==> src/rtl/fetch_pkg.sv <==
// ---------------------------------------------------------------------------
// fetch_pkg
//   Shared types and defaults for the instruction fetch sequencer.
//   - fetch_state_t    : sequencer state (opcode byte, extension byte, hold)
//   - LONG_OP_MASK_DEF : default bitmap of 2-byte opcodes (C..F are long)
// ---------------------------------------------------------------------------
package fetch_pkg;

   typedef enum logic [1:0] {
      S_OP   = 2'd0,
      S_EXT  = 2'd1,
      S_HOLD = 2'd2
   } fetch_state_t;

   localparam logic [15:0] LONG_OP_MASK_DEF = 16'hF000;

endpackage : fetch_pkg

==> src/rtl/fetch_unit.sv <==
// ---------------------------------------------------------------------------
// fetch_unit
//   Instruction fetch sequencer between the PC register and the decoder.
//   Reads ROM bytes at the current PC, assembles 1- or 2-byte instructions,
//   steers the PC (sequential advance or taken branch) and presents each
//   complete instruction on a valid/ready handshake.
//
// Ports
//   clk          in   rising-edge clock
//   Rst          in   asynchronous active-low reset
//   pc_addr      in   current PC value
//   pc_newaddr   out  next PC value (to PC register load input)
//   pc_en        out  PC load strobe
//   rom_data     in   ROM byte at pc_addr (combinational read)
//   instr_valid  out  opcode/operand/target hold a complete instruction
//   instr_ready  in   decoder accepts the instruction this cycle
//   opcode       out  byte0 upper nibble
//   operand      out  byte0 lower nibble
//   target       out  {operand, byte1} for long opcodes, else 0
//   branch_req   in   taken branch, honoured only on an accepting cycle
//   branch_addr  in   branch destination
//   instr_count  out  accepted-instruction counter (FETCH_PERF_EN only)
//
// Configuration
//   FETCH_PERF_EN : when defined, adds the saturating 16-bit instr_count
//                   port and counter.
// ---------------------------------------------------------------------------
module fetch_unit
   import fetch_pkg::*;
#(
   parameter int                          ADDR_W       = 12,
   parameter int                          OP_W         = 4,
   parameter logic [(1 << OP_W)-1:0]      LONG_OP_MASK = LONG_OP_MASK_DEF
) (
   input  logic                 clk,
   input  logic                 Rst,
   input  logic [ADDR_W-1:0]    pc_addr,
   output logic [ADDR_W-1:0]    pc_newaddr,
   output logic                 pc_en,
   input  logic [2*OP_W-1:0]    rom_data,
   output logic                 instr_valid,
   input  logic                 instr_ready,
   output logic [OP_W-1:0]      opcode,
   output logic [OP_W-1:0]      operand,
   output logic [ADDR_W-1:0]    target,
   input  logic                 branch_req,
   input  logic [ADDR_W-1:0]    branch_addr
`ifdef FETCH_PERF_EN
   ,
   output logic [15:0]          instr_count
`endif
);

   fetch_state_t            r_state;
   fetch_state_t            w_next;
   logic [OP_W-1:0]         r_opcode;
   logic [OP_W-1:0]         r_operand;
   logic [ADDR_W-1:0]       r_target;
   logic                    w_accept;
   logic [OP_W-1:0]         w_rom_op;
   logic [ADDR_W-1:0]       w_pc_inc;
   logic [ADDR_W-1:0]       w_ext_target;

   assign w_rom_op     = rom_data[2*OP_W-1:OP_W];
   // Natural ADDR_W wrap gives the modulo-2^ADDR_W PC advance.
   assign w_pc_inc     = pc_addr + ADDR_W'(1);
   assign w_ext_target = ADDR_W'({r_operand, rom_data});

   assign opcode  = r_opcode;
   assign operand = r_operand;
   assign target  = r_target;

   // ---------------- state register and instruction latches ----------------
   always_ff @(posedge clk or negedge Rst) begin
      if (!Rst) begin
         r_state   <= S_OP;
         r_opcode  <= '0;
         r_operand <= '0;
         r_target  <= '0;
      end else begin
         r_state <= w_next;
         case (r_state)
            S_OP: begin
               r_opcode  <= w_rom_op;
               r_operand <= rom_data[OP_W-1:0];
               r_target  <= '0;
            end
            S_EXT: begin
               r_target <= w_ext_target;
            end
            default: ;
         endcase
      end
   end

   // ---------------- next state and PC steering ----------------
   always_comb begin
      w_next      = r_state;
      pc_en       = 1'b0;
      pc_newaddr  = '0;
      instr_valid = 1'b0;
      w_accept    = 1'b0;

      case (r_state)
         S_OP: begin
            pc_en      = 1'b1;
            pc_newaddr = w_pc_inc;
            w_next     = LONG_OP_MASK[w_rom_op] ? S_EXT : S_HOLD;
         end
         S_EXT: begin
            pc_en      = 1'b1;
            pc_newaddr = w_pc_inc;
            w_next     = S_HOLD;
         end
         S_HOLD: begin
            instr_valid = 1'b1;
            w_accept    = instr_ready;
            w_next      = w_accept ? S_OP : S_HOLD;
            // PC already points at the next byte; it only moves on a branch.
            if (w_accept && branch_req) begin
               pc_en      = 1'b1;
               pc_newaddr = branch_addr;
            end
         end
         default: w_next = S_OP;
      endcase

      // The PC strobe must stay quiet while reset is held, even though the
      // reset state (S_OP) would otherwise request an advance.
      if (!Rst) begin
         pc_en      = 1'b0;
         pc_newaddr = '0;
      end
   end

`ifdef FETCH_PERF_EN
   // ---------------- accepted-instruction counter ----------------
   logic [15:0] r_count;

   always_ff @(posedge clk or negedge Rst) begin
      if (!Rst) begin
         r_count <= '0;
      end else if (w_accept && (r_count != 16'hFFFF)) begin
         r_count <= r_count + 16'd1;
      end
   end

   assign instr_count = r_count;
`else
   // No performance counter in this build.
`endif

endmodule : fetch_unit

==> config.mk <==
export PLATFORM = asap7
export DESIGN_NAME = fetch_unit
export DESIGN_NICKNAME = d
export VERILOG_FILES = /design/src/rtl/fetch_pkg.sv /design/src/rtl/fetch_unit.sv
export SDC_FILE = /design/constraint.sdc
export NUM_CORES = 1
export LEC_CHECK = 0
export ABC_CLOCK_PERIOD_IN_PS = 220
export BUFFER_PORTS_ARGS = -buffer_cell BUFx4_ASAP7_75t_R
export CORE_MARGIN = 0.75
export CORE_UTILIZATION = 35
export CORNER = TC
export DETAILED_ROUTE_END_ITERATION = 10
export GPL_TIMING_DRIVEN = 0
export PLACE_DENSITY = 0.65
export SYNTH_ARGS = -nofsm -noshare
export SYNTH_HDL_FRONTEND = slang
export SYNTH_SLANG_ARGS = --single-unit
export TNS_END_PERCENT = 50
==> constraint.sdc <==
# times in ps, capacitances in fF
create_clock -name clk -period 220 [get_ports clk]
set_input_delay 22 -clock clk [delete_from_list [all_inputs] [get_ports clk]]
set_output_delay 22 -clock clk [all_outputs]
set_load 1 [all_outputs]
# --- Yosys cells after proc, flatten, opt, wreduce, memory -nomap -nowiden ---
# Memory sizes are Yosys's and may differ from the RTL's.
# Cells that the tools add are included.
totals:
  ff_bits: 22
  latchBits: 0
  ramBits: 0
  mem_bits_ro: 16
  input_bits: 36
  out_inout_bits: 34
  word_cells: 25
  n_memories: 1
mem_list:
  columns: ["name", "words", "word_bits", "read_ports", "rd_ports_with_merged_regs", "write_ports", "line_no", "text"]
  rows:
  - ["(no name shown)", 16, 1, 1, 0, 0, "fetch_unit.sv:108", "w_next = LONG_OP_MASK[w_rom_op] ? S_EXT : S_HOLD;"]
classes:
  add_sub_neg: 1
  mul: 0
  div_mod_pow: 0
  magnitude_cmp: 1
  eq_ne: 2
  n_shift: 0
  n_mux: 12
  bitwise_logic: 0
  n_reduce_logical: 4
op_table:
  columns: ["cell", "count"]
  rows:
  - ["12-bit one-hot mux with 2 select lines", 2]
  - ["12-bit 2-to-1 mux", 2]
  - ["12-bit by 1-bit adder with 12-bit output (second input constant)", 1]
  - ["2-bit one-hot mux with 3 select lines", 1]
  - ["4-bit by 5-bit < comparator with 1-bit output (second input constant)", 1]
  - ["1-bit 2-to-1 mux", 4]
  - ["2-bit 2-to-1 mux", 2]
  - ["2-bit by 1-bit == test with 1-bit output (second input constant)", 1]
  - ["2-bit == test (second input constant)", 1]
  - ["2-bit logical NOT", 1]
  - ["1-bit one-hot mux with 2 select lines", 1]
  - ["2-bit nonzero test", 1]
  - ["2-bit OR reduction", 1]
  - ["1-bit logical AND", 1]

# --- Depth between registers and ports, before layout ---
depth:
  depth_word: 4
  ltp_mapped: 6
  ltp_nobuf: 4

# --- Least setup slack after synthesis ---
# No wires, ideal clock.
synth_timing:
  kind: "register to output"
  from: "reg r_state[1]"
  to: "out pc_newaddr[4]"
  arrival_ps: 206.9
  t_required_ps: 198.0
  setup_slack_ps: -8.9
  path_stages_with_launch: 7
  n_path_buf: 2
  cell_sequence: "DFFASRHQNx1 > BUFx3 > INVx2 > AND4x1 > BUFx2 > AO22x1 > AND2x2"
synth_between:
  elab_chain_len: 4
  elab_cells_between_ends: 6
  cone_classes: "eq/ne: 2; mux: 2; reduce/logical: 2"
synth_rtl:
  columns: ["element", "line_no", "text"]
  rows:
  - ["start, declared", "fetch_unit.sv:54", "fetch_state_t r_state;"]
  - ["start signal, assigned", "fetch_unit.sv:81", "r_state <= w_next;"]
  - ["2-bit by 1-bit == test with 1-bit output / 2-bit logical NOT (equally long branches)", "fetch_unit.sv:104", "case (r_state)"]
  - ["2-bit OR reduction (no source line)", null, null]
  - ["12-bit one-hot mux with 2 select lines *", "fetch_unit.sv:104", null]
  - ["12-bit 2-to-1 mux *", "fetch_unit.sv:130", "if (!Rst) begin"]
  - ["end, declared", "fetch_unit.sv:38", "output logic [ADDR_W-1:0] pc_newaddr,"]
# Mark *: on every way between the ends. The rest lies on a longest branch, timed or not.

# --- Worst setup path in the final report ---
# Ends and elaborated chain as after synthesis.

==> results.toml <==
[hold_path]
hold_path_class = "input port to register"
holdCritStartpoint = "rom_data[1]"
min_path_cells = 3
hold_path_end = "target[1]"

[sta]
slew_headroom_pct = 69.6
skew_ps = 3.80
worst_slew_pin_slew_ps = 97.2
setup_viol = 14
hold_violations = 0
min_period_ps = 286
tns_ps = -819
report.final.slew_viol_count = 0
whs_ps = 12.6
final.period_utilization_pct = 130
max_freq_mhz = 3490
setup_slack_ps = -66.3
rsz0062_at_grt = "true"

[cts]
clkSinkCount = 22
numCtsBuffers = 3
htree_levels = 1
cts_tree = "done"
cts_buffer_depth = 2
root_buffer = "BUFx2"
cts.clk_slew.worst_paths_ps = 36
insertion_delay_ps = 47

[critical_path]
start_kind = "register"
r2r_start = "r_state[1]"
cp-end-kind = "primary output"
crit_arrival_ps = 264
rrSetupSlack_ps = 10
r2r_end = "target[5]"
cp.required_ps = 198
crit_type = "register to primary output"
path_max_fanout = 5
reg2regPathDepth = 5

[route]
drt_wl_total_um = 450
firstDrtPassIters = 2
drc = 0
wl_m3_um = 221
via_per_inst = 5.61
ant_nets = 0
route.vias.total = 1643
drt_iter0_drc = 28
dr_wl_m4_um = 25
wire_per_inst_um = 1.54
m2_length_um = 163

[place]
dpl_cell_area_um2 = 28.6
portBuffers = 69
dp_hpwl_um = 342
dp.cells = 275
gp_congestion = 0.557

[die]
row_count = 27
die-area_um2 = 78.6
core_um2 = 53.5
start_util_pct = 35.5
die_height_um = 8.86
num_io_pins = 70
die_w_um = 8.86

[finish]
diodes = 0
finalNonFillerCells = 293
design_area_um2 = 30.6
syn2layout_area_growth_pct = 61.4
fillers = 318
drive_above_1_share_pct = 50.6
final_net_count = 276

[synth]
async_flop_share_pct = 100
ys_ff_latch = 22
yosysSeqAreaShare_pct = 43.9
ys_warn_count = 1
synth.distinct_cells = 22
synth_flop_cell = "DFFASRHQNx1"
syn_area_um2 = 19.0
ys_top_cells_by_count = "22 x DFFASRHQNx1, 22 x INVx1, 16 x AO22x1"
syn_inst = 131
yosysTopAreaCellShare_pct = 43.9
yosysTopAreaCell = "DFFASRHQNx1"
syn_avg_cell_area_um2 = 0.145
synth.area.top_cells = "DFFASRHQNx1 44%, AO22x1 11%, AND3x1 5.1%, INVx1 5.1%, XOR2x1 4.6%"

[global_routing]
grt_max_degree = 23
grt_pass1_wl_um = 725
grt-ovfl-total = 0
grtUsageTotal_pct = 7.25
first_global_vias = 1659

[job]
maxCapViolCount = 0

[run_status]
violations = "setup timing"
outcome = "finished with violations"

[pwr]
vdd_drop_max_v = 0.00336
powerDensity_nw_per_um2 = 11000
cellLeakagePower_nw = 25.6
per-layer routing:
metal | part of all wire (%) | GRT usage (%)
M7 | 0 | 0
M2 | 36 | 15.1
M6 | 0 | 0
M4 | 5.6 | 1.96
M5 | 8.7 | 3.22
M3 | 49 | 15.0
critical path, cell delays in order (launching register included):
cell and delay (ps):
DFFASRHQNx1 66, BUFx6f 24, INVx5 7, AND4x2 41
BUFx6f 22, AO22x2 22, AND2x4 18, BUFx6f 15
metrics by stage:
step | util, % | power [W] | setup slack, ps
6_report | 57.2 | 0.000338 | -66.3
5_1_grt | 57.2 | 0.000350 | -76.3
4_1_cts | 56.9 | 0.000338 | -69.7
3_5_place_dp | 53.5 | 0.000264 | -31.9
3_3_place_gp | 53.5 | 0.000263 | -31.5
2_1_floorplan | - | 0.000191 | 0.865
flip-flops by register name, summed over array words and instances, names as in the netlist:
name     cells
target      12
opcode       4
operand      4
r_state      2
cell type report:
class | instances | area, um^2 | share of cell area [%]
Sequential cell | 22 | 8.34 | 27.2
Multi-Input combinational cell | 77 | 9.07 | 29.6
Inverter | 23 | 1.06 | 3.47
Buffer | 8 | 0.962 | 3.14
Tap cell | 54 | 1.57 | 5.14
Clock buffer | 4 | 0.394 | 1.29
Timing Repair Buffer | 83 | 8.27 | 27.0
Tie cell | 22 | 0.962 | 3.14
cell families (layout without fill, tap and decap cells):
group,after synthesis,after routing,share of synthesized area [%]
other,1,22,0.230
AND/OR/NAND/NOR,32,32,16.5
flip-flops,22,22,43.9
XOR/XNOR,11,11,9.68
AO/OA/AOI/OAI,34,34,20.7
buffers and inverters,31,118,8.91
worst max-delay path by stage:
stage,start,end,slack [ps],depth (start not counted)
after floorplan,r_state[1],pc_newaddr[0],0.9,6
after detailed placement,r_state[1],pc_newaddr[4],-32,7
after CTS,r_state[1],pc_newaddr[4],-70,7
after global routing,r_state[1],pc_newaddr[0],-76,7
final,r_state[1],pc_newaddr[4],-66,7
after global placement,r_state[1],pc_newaddr[4],-32,7
where the power goes:
| part | internal [W] | switching (W) | leakage, nW |
|---|---|---|---|
| registers | 0.000109 | 0.00000614 | 3.45 |
| clock network | 0.0000293 | 0.0000344 | 0.443 |
| logic | 0.0000953 | 0.0000641 | 21.7 |
| total | 0.000233 | 0.000105 | 25.6 |
timing repair:
item	CTS	global route
hold buffers	11	0
gates cloned	1	0
endpoints found under the setup margin	14	18
resized for setup	17	6
setup buffers	2	0
endpoints found under the hold margin	33	0
pin swaps	5	1
placed cells by master, fill, tap and decap left out, types with 4 or more instances in the layout:
cell type and instances:
BUFx2 16, XOR2x1 5, AO21x1 8, BUFx4 64, BUFx3 4, BUFx6f 8
AO32x1 6, DFFASRHQNx1 22, INVx1 22, TIEHIx1 22, AO22x1 14, AND2x2 6
AND3x1 11, AND4x2 4, NAND2x1 5
(Power assumes the default switching activity.)
